## src/rtl/mem_arbiter_pkg.sv

```systemverilog
// Shared types and helpers for the mem_arbiter front end.
package mem_arb_pkg;

  typedef enum logic [1:0] {
    IDLE,
    ISSUE,
    WAIT_RD,
    WAIT_WR
  } mem_arb_state_e;

  function automatic int unsigned port_idx_width(input int unsigned n);
    return $clog2(n);
  endfunction

endpackage

```

## src/rtl/mem_arbiter_if.sv

```systemverilog
// Client request/response bus plus the mem_ctrl request port, as seen by mem_arbiter.
// slave = arbiter side, master = the clients and mem_ctrl driving it.
interface mem_arbiter_if #(
  parameter int unsigned num_ports  = 4,
  parameter int unsigned addr_width = 32,
  parameter int unsigned line_width = 64
);

  logic [num_ports-1:0]                 req_valid_i;
  logic [num_ports-1:0]                 req_write_i;
  logic [num_ports-1:0][addr_width-1:0] req_addr_i;
  logic [num_ports-1:0][line_width-1:0] req_wdata_i;
  logic [num_ports-1:0]                 req_ready_o;
  logic [num_ports-1:0]                 rsp_valid_o;
  logic                                 rsp_write_o;
  logic [line_width-1:0]                rsp_data_o;

  logic                                 mem_data_ready_i;
  logic [addr_width-1:0]                mem_addr_o;
  logic                                 mem_r_valid_o;
  logic                                 mem_w_valid_o;
  logic [line_width-1:0]                mem_write_o;
  logic                                 mem_r_valid_i;
  logic [line_width-1:0]                mem_read_i;

  modport slave (
    input  req_valid_i, req_write_i, req_addr_i, req_wdata_i,
    output req_ready_o, rsp_valid_o, rsp_write_o, rsp_data_o,
    input  mem_data_ready_i, mem_r_valid_i, mem_read_i,
    output mem_addr_o, mem_r_valid_o, mem_w_valid_o, mem_write_o
  );

  modport master (
    output req_valid_i, req_write_i, req_addr_i, req_wdata_i,
    input  req_ready_o, rsp_valid_o, rsp_write_o, rsp_data_o,
    output mem_data_ready_i, mem_r_valid_i, mem_read_i,
    input  mem_addr_o, mem_r_valid_o, mem_w_valid_o, mem_write_o
  );

endinterface

```

## src/rtl/mem_arbiter_rr_arbiter.sv

```systemverilog
// Combinational round-robin picker: searches from ptr_i+1, wrapping modulo num_ports.
module rr_arbiter
  import mem_arb_pkg::*;
#(
  parameter  int unsigned num_ports = 4,
  localparam int unsigned IdxW      = port_idx_width(num_ports)
) (
  input  logic [num_ports-1:0] req_i,
  input  logic [IdxW-1:0]      ptr_i,
  output logic [num_ports-1:0] gnt_o,
  output logic [IdxW-1:0]      idx_o
);

  always_comb begin
    logic        found;
    int unsigned cand;
    gnt_o = '0;
    idx_o = '0;
    found = 1'b0;
    cand  = 0;
    for (int unsigned i = 1; i <= num_ports; i++) begin
      cand = (32'(ptr_i) + i) % num_ports;
      if (!found && req_i[cand]) begin
        found       = 1'b1;
        gnt_o[cand] = 1'b1;
        idx_o       = IdxW'(cand);
      end
    end
  end

endmodule

```

## src/rtl/mem_arbiter.sv

```systemverilog
// Round-robin multi-client front end for mem_ctrl, one transaction outstanding.
// Define MEM_ARB_PORT0_PRIO_EN to give port 0 absolute priority over the others.
module mem_arbiter
  import mem_arb_pkg::*;
#(
  parameter int unsigned num_ports  = 4,
  parameter int unsigned addr_width = 32,
  parameter int unsigned line_width = 64
) (
  input  logic          clk_i,
  input  logic          rst_ni,
  mem_arbiter_if.slave  bus
);

  localparam int unsigned     IdxW     = port_idx_width(num_ports);
  localparam logic [IdxW-1:0] LastPort = IdxW'(num_ports - 1);
`ifdef MEM_ARB_PORT0_PRIO_EN
  localparam bit Port0Prio = 1'b1;
`else
  localparam bit Port0Prio = 1'b0;
`endif

  mem_arb_state_e        state_q, state_d;
  logic [IdxW-1:0]       last_grant_q, last_grant_d;
  logic [IdxW-1:0]       idx_q, idx_d;
  logic                  write_q, write_d;
  logic [addr_width-1:0] addr_q, addr_d;
  logic [line_width-1:0] wdata_q, wdata_d;
  logic [line_width-1:0] rsp_data_q, rsp_data_d;

  logic [num_ports-1:0]  arb_req, arb_gnt, win_gnt;
  logic [IdxW-1:0]       arb_idx, win_idx;

  // In priority mode port 0 is removed from the rotation and overrides it.
  assign arb_req = Port0Prio ? {bus.req_valid_i[num_ports-1:1], 1'b0} : bus.req_valid_i;

  rr_arbiter #(.num_ports(num_ports)) u_rr (
    .req_i (arb_req),
    .ptr_i (last_grant_q),
    .gnt_o (arb_gnt),
    .idx_o (arb_idx)
  );

  always_comb begin
    win_gnt = arb_gnt;
    win_idx = arb_idx;
    if (Port0Prio && bus.req_valid_i[0]) begin
      win_gnt = num_ports'(1);
      win_idx = '0;
    end
  end

  always_comb begin
    state_d      = state_q;
    last_grant_d = last_grant_q;
    idx_d        = idx_q;
    write_d      = write_q;
    addr_d       = addr_q;
    wdata_d      = wdata_q;
    rsp_data_d   = rsp_data_q;

    bus.req_ready_o   = '0;
    bus.rsp_valid_o   = '0;
    bus.rsp_write_o   = 1'b0;
    bus.rsp_data_o    = rsp_data_q;
    bus.mem_addr_o    = addr_q;
    bus.mem_write_o   = wdata_q;
    bus.mem_r_valid_o = 1'b0;
    bus.mem_w_valid_o = 1'b0;

    unique case (state_q)
      IDLE: begin
        if (bus.mem_data_ready_i && |bus.req_valid_i) begin
          bus.req_ready_o = win_gnt;
          idx_d           = win_idx;
          write_d         = bus.req_write_i[win_idx];
          addr_d          = bus.req_addr_i[win_idx];
          wdata_d         = bus.req_wdata_i[win_idx];
          if (!Port0Prio || win_idx != '0) begin
            last_grant_d = win_idx;
          end
          state_d = ISSUE;
        end
      end
      ISSUE: begin
        bus.mem_r_valid_o = !write_q;
        bus.mem_w_valid_o = write_q;
        state_d           = write_q ? WAIT_WR : WAIT_RD;
      end
      WAIT_RD: begin
        if (bus.mem_r_valid_i) begin
          bus.rsp_valid_o[idx_q] = 1'b1;
          bus.rsp_data_o         = bus.mem_read_i;
          rsp_data_d             = bus.mem_read_i;
          state_d                = IDLE;
        end
      end
      WAIT_WR: begin
        if (bus.mem_data_ready_i) begin
          bus.rsp_valid_o[idx_q] = 1'b1;
          bus.rsp_write_o        = 1'b1;
          state_d                = IDLE;
        end
      end
      default: state_d = IDLE;
    endcase
  end

  always_ff @(posedge clk_i or negedge rst_ni) begin
    if (!rst_ni) begin
      state_q      <= IDLE;
      last_grant_q <= LastPort;
      idx_q        <= '0;
      write_q      <= 1'b0;
      addr_q       <= '0;
      wdata_q      <= '0;
      rsp_data_q   <= '0;
    end else begin
      state_q      <= state_d;
      last_grant_q <= last_grant_d;
      idx_q        <= idx_d;
      write_q      <= write_d;
      addr_q       <= addr_d;
      wdata_q      <= wdata_d;
      rsp_data_q   <= rsp_data_d;
    end
  end

endmodule

```

## src/flat_wrapper.sv

```systemverilog
// flat-port wrapper written by rule: the top's interface ports become plain ports
module mem_arbiter_flat import mem_arb_pkg::*;
#(
  parameter int unsigned num_ports  = 4,
  parameter int unsigned addr_width = 32,
  parameter int unsigned line_width = 64
)
  (clk_i, rst_ni, bus_req_valid_i, bus_req_write_i, bus_req_addr_i, bus_req_wdata_i, bus_req_ready_o, bus_rsp_valid_o, bus_rsp_write_o, bus_rsp_data_o, bus_mem_data_ready_i, bus_mem_r_valid_i, bus_mem_read_i, bus_mem_addr_o, bus_mem_r_valid_o, bus_mem_w_valid_o, bus_mem_write_o);
  mem_arbiter_if #(.num_ports(num_ports), .addr_width(addr_width), .line_width(line_width)) bus_i ();
  input  logic clk_i;
  input  logic rst_ni;
  input wire logic [$bits(bus_i.req_valid_i)-1:0] bus_req_valid_i;
  input wire logic [$bits(bus_i.req_write_i)-1:0] bus_req_write_i;
  input wire logic [$bits(bus_i.req_addr_i)-1:0] bus_req_addr_i;
  input wire logic [$bits(bus_i.req_wdata_i)-1:0] bus_req_wdata_i;
  output wire logic [$bits(bus_i.req_ready_o)-1:0] bus_req_ready_o;
  output wire logic [$bits(bus_i.rsp_valid_o)-1:0] bus_rsp_valid_o;
  output wire logic [$bits(bus_i.rsp_write_o)-1:0] bus_rsp_write_o;
  output wire logic [$bits(bus_i.rsp_data_o)-1:0] bus_rsp_data_o;
  input wire logic [$bits(bus_i.mem_data_ready_i)-1:0] bus_mem_data_ready_i;
  input wire logic [$bits(bus_i.mem_r_valid_i)-1:0] bus_mem_r_valid_i;
  input wire logic [$bits(bus_i.mem_read_i)-1:0] bus_mem_read_i;
  output wire logic [$bits(bus_i.mem_addr_o)-1:0] bus_mem_addr_o;
  output wire logic [$bits(bus_i.mem_r_valid_o)-1:0] bus_mem_r_valid_o;
  output wire logic [$bits(bus_i.mem_w_valid_o)-1:0] bus_mem_w_valid_o;
  output wire logic [$bits(bus_i.mem_write_o)-1:0] bus_mem_write_o;
  assign bus_i.req_valid_i = bus_req_valid_i;
  assign bus_i.req_write_i = bus_req_write_i;
  assign bus_i.req_addr_i = bus_req_addr_i;
  assign bus_i.req_wdata_i = bus_req_wdata_i;
  assign bus_req_ready_o = bus_i.req_ready_o;
  assign bus_rsp_valid_o = bus_i.rsp_valid_o;
  assign bus_rsp_write_o = bus_i.rsp_write_o;
  assign bus_rsp_data_o = bus_i.rsp_data_o;
  assign bus_i.mem_data_ready_i = bus_mem_data_ready_i;
  assign bus_i.mem_r_valid_i = bus_mem_r_valid_i;
  assign bus_i.mem_read_i = bus_mem_read_i;
  assign bus_mem_addr_o = bus_i.mem_addr_o;
  assign bus_mem_r_valid_o = bus_i.mem_r_valid_o;
  assign bus_mem_w_valid_o = bus_i.mem_w_valid_o;
  assign bus_mem_write_o = bus_i.mem_write_o;
  mem_arbiter #(.num_ports(num_ports), .addr_width(addr_width), .line_width(line_width)) u_core (.clk_i(clk_i), .rst_ni(rst_ni), .bus(bus_i));
endmodule
```

## config.mk

```make
export PLATFORM = asap7
export DESIGN_NAME = mem_arbiter_flat
export DESIGN_NICKNAME = d
export VERILOG_FILES = /design/src/rtl/mem_arbiter_pkg.sv /design/src/rtl/mem_arbiter_if.sv /design/src/rtl/mem_arbiter_rr_arbiter.sv /design/src/rtl/mem_arbiter.sv /design/src/flat_wrapper.sv
export SDC_FILE = /design/constraint.sdc
export NUM_CORES = 1
export LEC_CHECK = 0
export BUFFER_PORTS_ARGS = -buffer_cell BUFx2_ASAP7_75t_R
export CORE_AREA = 1.2 1.2 20.3 20.5
export CORNER = BC
export DETAILED_ROUTE_END_ITERATION = 12
export DIE_AREA = 0 0 21.5 21.7
export HOLD_SLACK_MARGIN = 6.0
export PLACE_DENSITY = 0.76
export SETUP_SLACK_MARGIN = 10.0
export SYNTH_ARGS = -nofsm -noshare
export SYNTH_HDL_FRONTEND = slang
export SYNTH_SLANG_ARGS = --single-unit
```

## constraint.sdc

```tcl
# times in ps, capacitances in fF
create_clock -name clk_i -period 420 [get_ports clk_i]
set_input_delay 42 -clock clk_i [delete_from_list [all_inputs] [get_ports clk_i]]
set_output_delay 42 -clock clk_i [all_outputs]
set_load 2 [all_outputs]
```

==> flow_summary.ini, run 1 <==
[run_status]
status = complete, no violations

[final_layout]
most-common-layout-cells = 768 x BUFx2, 168 x OA21x2, 167 x DFFASRHQNx1, 167 x TIEHIx1, 105 x AND3x1
nNetsFinal = 2473
layout_commonest_cell = BUFx2
fin_util_pct = 62.1
area_growth_pct = 42.0
fin_area_um2 = 223
n_antenna_cell = 0
final.fill_count = 1777
drive_gt1_share_pct = 54.4

[setup_path]
cp-start-kind = flip-flop
worst-path-stages = 7
ff2ff_path_depth = 7
worstPathCellList = AND2x4 > AO21x1 > AO32x2 > BUFx6f > OR3x1 > OA21x2 > OA211x2
path_max_fanout = 59
r2r_start = u_core.last_grant_q[1]
crit_start = u_core.last_grant_q[1]
required_ps = 478
criticalPathCategory = reg2reg
end_kind = flip-flop
slowest_stage = DFFASRHQNx1
cp_num_buf_inv = 1
critical_path.top_delay_family = compound AO/OA/AOI/OAI gates
slowest_delay_ps = 73
crit_arrival_ps = 427

[timing]
fin_tns_setup_ps = 0
rsz0062_at_grt = false
fin_worst_hold_slack_ps = 9.22
finalCritPeriodShare_pct = 87.9
hold_viol = 0
finalSetupViolations = 0
tightest_slew_ps = 263
fmax_ghz = 2.71
slew_violations = 0
relSlewSlack_pct = 17.8
fin_crit_ps = 369
timing.final.ws_setup_ps = 50.6
finalClockSkew_ps = 4.63

[floorplan]
die_area_um2 = 467
fp.dieW_um = 21.5
io_pins = 631
start_util_pct = 43.7
placementRows = 70
die_y_um = 21.7
core_region_area_um2 = 359

[drt]
postRouteAntennaNets = 0
drc = 0
drt_iter0_drc = 677
route.m4.wl_um = 1220
wl_per_cell_um = 2.84
wl_m3_um = 2670
first_pass_iters = 4
m2Wirelength_um = 1720
vias = 16900
finalWirelength_um = 6150
viasPerCell = 7.79

[clock_network]
cts_sinks = 167
htree_num_levels = 4
clockBufferDepth = 2
clock_latency_ps = 64
clkTransAtPathRegs_ps = 18
root_buffer = BUFx4
holdBufCountCts = 131
post-cts-setup-buffers = 0
cts_tree = done
cts_repair_resize_count = 0
cts_made_buffers = 17

[hold_path]
hold_path_depth = 3
hold_class = in2reg
min_from = bus_req_addr_i[39]

[grt]
grt_max_degree = 99
grtUsageTotal_pct = 15.2
grt_pass1_wl_um = 8930
grt_pass1_vias = 15000
grt_overflow = 0

[place]
routabilityCongestion = 0.596
place_area_um2 = 207
place_hpwl_um = 4350
io_buffer_count = 630
post-place-ws_ps = 93.6

[flow_run]
drv_cap = 0

[yosys]
netlist_instances = 1174
synth-seq-area-share_pct = 40.3
yosysWarnings = 1
avgSynthCellArea_um2 = 0.134
synth_cell_types = 26
synth-seq-cells = 167
netlist_area_um2 = 157

[power]
vdd_drop_max_mv = 5.22
p_leak_nw = 117
powerDensity_nw_per_um2 = 19000
-- metal layers --
layer / share of wire, % / vias up / GRT usage, %
M3: 43 / 2047 / 27.7
M1: - / 5789 / -
M2: 28 / 8609 / 30.9
M6: 0 / 0 / 0
M7: 0 / - / 0
M4: 20 / 437 / 9.03
M5: 8.8 / 0 / 8.19
-- per-stage QoR --
| stage | power, mW | std cells |
|---|---|---|
| after global routing | 4.36 | 2166 |
| after floorplan | 3.02 | 1340 |
| after global placement | 3.59 | 1995 |
| final | 4.24 | 2166 |
| after CTS | 4.20 | 2158 |
| after detailed placement | 3.62 | 1995 |
-- area by class of cell --
class	instances	area [um2]	area share, %
tie cells	167	7.30	3.28
flip-flops and latches	167	63.3	28.4
clock inverters	12	2.29	1.03
repair buffers	787	58.3	26.1
clock buffers	20	4.01	1.80
multi-input cells	768	79.1	35.5
well taps	140	4.08	1.83
inverters	105	4.62	2.07
-- worst paths after layout --
check                                             end  slack, ps
setup / recovery            u_core.bus.mem_addr_o[10]         51
hold / removal               u_core.bus.mem_addr_o[7]          9
setup reg to reg            u_core.bus.mem_addr_o[10]         51
hold reg to reg                       u_core.idx_q[0]         45
max in group asynchronous       u_core.rsp_data_q[21]        283
min in group asynchronous  u_core.bus.mem_write_o[16]         17
-- synthesized netlist by cell type --
| master | n | area, um2 |
|---|---|---|
| NAND2x1 | 69 | 6.04 |
| AND3x1 | 107 | 9.36 |
| INVx1 | 104 | 4.55 |
| BUFx6f | 2 | 0.292 |
| OR2x2 | 3 | 0.262 |
| AO22x1 | 1 | 0.131 |
| AND2x4 | 1 | 0.146 |
| BUFx2 | 113 | 8.24 |
| NOR2x1 | 6 | 0.525 |
| BUFx4f | 3 | 0.350 |
| OAI21x1 | 6 | 0.700 |
| OA21x2 | 168 | 17.1 |
| OR3x1 | 97 | 8.49 |
| AO32x1 | 2 | 0.233 |
| OR2x6 | 1 | 0.175 |
| NAND2x2 | 1 | 0.146 |
| AND2x2 | 4 | 0.350 |
| TIEHIx1 | 1 | 0.0437 |
| INVx3 | 1 | 0.0729 |
| OA211x2 | 99 | 11.5 |
| AND4x1 | 1 | 0.102 |
| AO221x1 | 98 | 14.3 |
| AO21x1 | 100 | 8.75 |
| BUFx3 | 15 | 1.31 |
| DFFASRHQNx1 | 167 | 63.3 |
| AOI21x1 | 4 | 0.467 |
-- report_power, final --
group | internal (mW) | switching, mW
clock network | 0.290 | 0.272
registers | 1.07 | 0.126
logic | 1.29 | 1.20
total | 2.65 | 1.59
-- worst reg2reg max path, stage delays in order (launching register included) --
cell,delay (ps)
DFFASRHQNx1,73
AND2x4,28
AO21x1,22
AO32x2,62
BUFx6f,49
OR3x1,92
OA21x2,14
OA211x2,23
-- state kept, by name (all words and copies together), names as in the netlist --
name,cells
u_core.rsp_data_q,64
u_core.state_q,2
u_core.bus.mem_write_o,64
u_core.write_q,1
u_core.idx_q,2
u_core.last_grant_q,2
u_core.bus.mem_addr_o,32
-- cell families (layout without fill, tap and decap cells) --
| logic type | after synthesis | in the layout | synth area share, % |
|---|---|---|---|
| AO/OA/AOI/OAI | 478 | 478 | 33.9 |
| AND/OR/NAND/NOR | 290 | 290 | 16.3 |
| other | 1 | 167 | 0.0279 |
| buffers and inverters | 238 | 924 | 9.43 |
| flip-flops | 167 | 167 | 40.3 |
No activity file was read; power rests on OpenSTA's default activity.
==> inputs of run 2 (changes only) <==
--- a/config.mk
+++ b/config.mk
@@ -12,6 +12,7 @@
 export DIE_AREA = 0 0 21.5 21.7
 export HOLD_SLACK_MARGIN = 6.0
 export PLACE_DENSITY = 0.76
+export RECOVER_POWER = 100
 export SETUP_SLACK_MARGIN = 10.0
 export SYNTH_ARGS = -nofsm -noshare
 export SYNTH_HDL_FRONTEND = slang
==> flow_summary.ini, run 2 (synthesized netlist as in run 1, its figures left out) <==
[final_layout]
n_antenna_cell = 0
finalNonFillerCells = 2166
layout_commonest_cell = BUFx2
most-common-layout-cells = 774 x BUFx2, 168 x OA21x2, 167 x DFFASRHQNx1, 167 x TIEHIx1, 107 x AND3x1
nNetsFinal = 2473
drive_gt1_share_pct = 54.3
final.fill_count = 1784
area_growth_pct = 41.9

[setup_path]
r2r_slack_ps = 38
crit_start = u_core.last_grant_q[1]
end_kind = flip-flop
r2r-end = u_core.bus.mem_addr_o[10]
r2r_start = u_core.last_grant_q[1]
crit_path_end = u_core.bus.mem_addr_o[10]
required_ps = 478
ff2ff_path_depth = 7
cp-start-kind = flip-flop
crit_arrival_ps = 439
criticalPathCategory = reg2reg
path_max_fanout = 59

[timing]
fin_crit_ps = 382
finalSetupViolations = 0
finalClockSkew_ps = 4.64
relSlewSlack_pct = 15.6
fin_tns_setup_ps = 0
fmax_ghz = 2.62
fin_worst_hold_slack_ps = 9.08
slew_violations = 0
hold_viol = 0
tightest_slew_ps = 270
rsz0062_at_grt = false
finalCritPeriodShare_pct = 90.9

[clock_network]
cts_repair_resize_count = 0
holdBufCountCts = 131
cts_sinks = 167
post-cts-setup-buffers = 0
root_buffer = BUFx4
clock_latency_ps = 64
clockBufferDepth = 2
clkTransAtPathRegs_ps = 18
htree_num_levels = 4
cts_tree = done
cts_made_buffers = 17

[place]
place_hpwl_um = 4350
routabilityCongestion = 0.596
io_buffer_count = 630
dp_cells = 1995

[floorplan]
fp.dieW_um = 21.5
placementRows = 70
die_y_um = 21.7
io_pins = 631
die_area_um2 = 467
start_util_pct = 43.7
core_region_area_um2 = 359

[power]
switching_power_mw = 1.59
power.share.clock_pct = 13.3
power.total_mw = 4.25
vdd_drop_max_mv = 5.23
internal_power_mw = 2.65
comb_power_share_pct = 58.6
p_leak_nw = 117
seq_power_share_pct = 28.2
switching_share_pct = 37.5
powerDensity_nw_per_um2 = 19100

[drt]
viasPerCell = 7.77
finalWirelength_um = 6150
first_pass_iters = 4
wl_per_cell_um = 2.84
drc = 0
postRouteAntennaNets = 0
drt_iter0_drc = 680
vias = 16800

[grt]
grt_max_degree = 99
grt_overflow = 0
grt_pass1_vias = 15000
grt_pass1_wl_um = 8930
grtUsageTotal_pct = 15.2

[hold_path]
hold_path_depth = 3
hold_class = in2reg

[flow_run]
drv_cap = 0

[run_status]
status = complete, no violations
run 2: changes by cell type in the layout (fill, tap and decap cells not counted):
cell / before / now
BUFx2: 768 / 774
BUFx3: 8 / 3
AND3x1: 105 / 107
AND3x2: 2 / 0
BUFx6f: 11 / 10
INVx1: 104 / 105
INVx3: 4 / 3
run 2: layout make-up:
class	count	area (um2)	share of cell area (%)
repair buffers	787	58.1	26.1
multi-input cells	768	79.0	35.5
well taps	140	4.08	1.83
inverters	105	4.59	2.06
clock buffers	20	4.01	1.80
clock inverters	12	2.29	1.03
tie cells	167	7.30	3.28
flip-flops and latches	167	63.3	28.4
run 2: layer usage:
metal	wire length (um)	global-route usage [%]	part of all wire [%]	vias up
M1	-	-	-	5789
M2	1730	30.9	28	8588
M3	2680	27.7	44	2034
M4	1200	9.03	20	429
M5	538	8.19	8.8	0
M6	0	0	0	0
M7	0	0	0	-
run 2: critical path, cell delays in order (launching register included):
cell and delay, ps:
DFFASRHQNx1 70, INVx1 35, AO21x1 28, AO32x2 62, BUFx6f 36, OR3x1 37, OA21x2 14, OA211x2 22
run 2: worst min path at each step:
stage	end	from	slack, ps
final	u_core.bus.mem_addr_o[7]	bus_req_addr_i[39]	9
after global routing	u_core.bus.mem_addr_o[7]	bus_req_addr_i[39]	6
after CTS	u_core.bus.mem_addr_o[4]	bus_req_addr_i[36]	8
after detailed placement	u_core.idx_q[1]	u_core.idx_q[1]	44
after global placement	u_core.idx_q[1]	u_core.idx_q[1]	44
after floorplan	u_core.last_grant_q[0]	rst_ni	16
run 2: per-stage QoR:
| stage | setup slack [ps] | utilization (%) | cell area (um2) |
|---|---|---|---|
| after floorplan | 182 | - | 164 |
| after detailed placement | 93.6 | 57.5 | 207 |
| after CTS | 84.8 | 61.9 | 222 |
| after global routing | 41.5 | 62.0 | 223 |
| final | 38.4 | 62.0 | 223 |
| after global placement | 96.4 | 57.5 | 207 |
run 2: power by group through the flow:
stage | Combinational [mW] | Clock (mW) | Sequential, mW
after floorplan | 1.84 | 0 | 1.18
final | 2.49 | 0.563 | 1.20
after CTS | 2.44 | 0.563 | 1.20
after global placement | 2.39 | 0 | 1.21
after global routing | 2.57 | 0.582 | 1.21
after detailed placement | 2.41 | 0 | 1.21
==> inputs of run 3 (changes only) <==
--- a/config.mk
+++ b/config.mk
@@ -5,13 +5,15 @@
 export SDC_FILE = /design/constraint.sdc
 export NUM_CORES = 1
 export LEC_CHECK = 0
+export ABC_AREA = 1
 export BUFFER_PORTS_ARGS = -buffer_cell BUFx2_ASAP7_75t_R
-export CORE_AREA = 1.2 1.2 20.3 20.5
+export CORE_ASPECT_RATIO = 0.9
+export CORE_MARGIN = 1.2
+export CORE_UTILIZATION = 55
 export CORNER = BC
 export DETAILED_ROUTE_END_ITERATION = 12
-export DIE_AREA = 0 0 21.5 21.7
 export HOLD_SLACK_MARGIN = 6.0
-export PLACE_DENSITY = 0.76
+export PLACE_DENSITY = 0.88
 export RECOVER_POWER = 100
 export SETUP_SLACK_MARGIN = 10.0
 export SYNTH_ARGS = -nofsm -noshare
==> flow_summary.ini, run 3 <==
[timing]
hold_viol = 0
finalCritPeriodShare_pct = 98.5
slew_violations = 0
tightest_slew_ps = 233
fmax_ghz = 2.42
rsz0062_at_grt = false
fin_worst_hold_slack_ps = 10.6
finalClockSkew_ps = 4.19
finalSetupViolations = 0
fin_tns_setup_ps = 0
relSlewSlack_pct = 27.3
fin_crit_ps = 414

[yosys]
avgSynthCellArea_um2 = 0.122
netlist_area_um2 = 210
yosysMostFrequentCell = OAI21x1
netlist_instances = 1722
ys_top_cells_by_area = DFFASRHQNx1 30%, OAI21x1 22%, NAND2x1 13%
yosysWarnings = 1
synth_top_area_share_pct = 30.2
synth-seq-cells = 167
yosys_most_used_dff = DFFASRHQNx1
yosysTopAreaCell = DFFASRHQNx1
synth-seq-area-share_pct = 30.2
ys_async_sr_fraction_pct = 100
synth_cell_types = 29
synth_common_cells = 393 x OAI21x1, 304 x NAND2x1, 215 x INVx1, 176 x NOR2x1, 167 x DFFASRHQNx1

[place]
place_area_um2 = 261
io_buffer_count = 630
routabilityCongestion = 0.611
place_hpwl_um = 4990

[setup_path]
worstPathCellList = BUFx2 > XOR2x2 > OAI21x1 > NAND2x2 > NOR2x2 > NAND3x1 > OAI21x1 > BUFx6f > NAND2x1 > OAI21x1 > OAI21x1 > BUFx2
cp-start-kind = flip-flop
end_kind = flip-flop
slowest_stage = DFFASRHQNx1
path_max_fanout = 51
crit_arrival_ps = 466
criticalPathCategory = reg2reg
cp_common_cell = OAI21x1
ff2ff_path_depth = 12
slowest_delay_ps = 64
required_ps = 472

[floorplan]
start_util_pct = 55.7
die_y_um = 20.9
fp.dieW_um = 23.0
placementRows = 68
die_area_um2 = 481
io_pins = 631
core_region_area_um2 = 377

[clock_network]
clockBufferDepth = 2
cts_tree = done
clock_latency_ps = 67
root_buffer = BUFx4
clkTransAtPathRegs_ps = 14
cts_sinks = 167
htree_num_levels = 4
post-cts-setup-buffers = 0
cts_made_buffers = 17

[drt]
finalWirelength_um = 7720
viasPerCell = 7.24
postRouteAntennaNets = 0
drc = 0
first_pass_iters = 4
wl_per_cell_um = 2.56
drt_iter0_drc = 492
vias = 21800

[final_layout]
multi_input_area_um2 = 124
drive_gt1_share_pct = 40.3
nNetsFinal = 3327
fin_util_pct = 78.9
final.fill_count = 1279
fin_area_um2 = 297
n_antenna_cell = 0
seqCellArea_um2 = 63.3
area_growth_pct = 41.7
layout_commonest_cell = BUFx2
most-common-layout-cells = 1062 x BUFx2, 393 x OAI21x1, 305 x NAND2x1

[grt]
grt_busiest_layer = M3
m3_usage_pct = 39.1
gr-usage-m2_pct = 36.5
grt_pass1_vias = 20700
grt_max_degree = 99
gr-usage-m4_pct = 9.48
grt_overflow = 0
grtUsageTotal_pct = 19.0
grt_pass1_wl_um = 11400

[run_status]
status = complete, no violations

[hold_path]
hold_class = in2reg
hold_path_depth = 4

[flow_run]
drv_cap = 0
-- run 3: cell count changes after synthesis, sizes merged, moves of 100 or more --
cell / before / now
OA21: 168 / 2
NOR2: 6 / 181
NOR3: 0 / 100
NAND2: 70 / 310
OAI21: 6 / 393
INV: 105 / 220
-- run 3: area by class of cell --
class | instances | area share [%]
multi-input cells | 1190 | 41.8
repair buffers | 1104 | 27.8
flip-flops and latches | 167 | 21.3
inverters | 220 | 3.29
tie cells | 167 | 2.46
well taps | 136 | 1.33
clock buffers | 20 | 1.28
clock inverters | 12 | 0.711
-- run 3: cell families (layout without fill, tap and decap cells) --
kind of cell | after synthesis | count (layout) | share of synthesized area, %
flip-flops | 167 | 167 | 30.2
AO/OA/AOI/OAI | 483 | 483 | 25.9
buffers and inverters | 364 | 1356 | 10.5
AND/OR/NAND/NOR | 706 | 706 | 33.3
XOR/XNOR | 1 | 1 | 0.0765
other | 1 | 167 | 0.0209
-- run 3: worst max-delay path, delay by kind of cell (launching register included) --
kind | cells | cell delay, ps
DFF | 1 | 64
and+or+nand+nor | 4 | 90
buffers and inverters | 3 | 77
AOI/OAI and AO/OA | 4 | 64
xor gates and xnor gates | 1 | 37
-- run 3: worst paths after layout --
check                                        from                        to  slack [ps]
hold / removal                  bus_mem_r_valid_i         u_core.state_q[1]          11
hold reg to reg             u_core.rsp_data_q[35]     u_core.rsp_data_q[35]          52
setup / recovery           u_core.last_grant_q[0]  u_core.bus.mem_addr_o[0]           6
setup reg to reg           u_core.last_grant_q[0]  u_core.bus.mem_addr_o[0]           6
min in group asynchronous                  rst_ni     u_core.rsp_data_q[62]          35
max in group asynchronous                  rst_ni     u_core.rsp_data_q[20]         207
-- run 3: per-stage QoR --
step | instances | worst slack, ps
5_1_grt | 3016 | 8.42
3_3_place_gp | 2560 | 86.9
4_1_cts | 3015 | 50.6
3_5_place_dp | 2560 | 77.5
2_1_floorplan | 1888 | 142
6_report | 3016 | 6.21
-- run 3: timing repair --
action / CTS / global route
hold endpoints to repair: 217 / 3
gates resized for setup: 0 / 0
hold buffers: 423 / 1
-- run 3: per-layer routing --
layer / vias up / wire, um
M1: 7639 / -
M2: 11100 / 1990
M3: 2616 / 3750
M4: 517 / 1420
M5: 0 / 558
M6: 0 / 0
M7: - / 0
Power of run 3 is not shown: default switching activity piles up to over one toggle a cycle in this logic, so the estimate is an artifact.
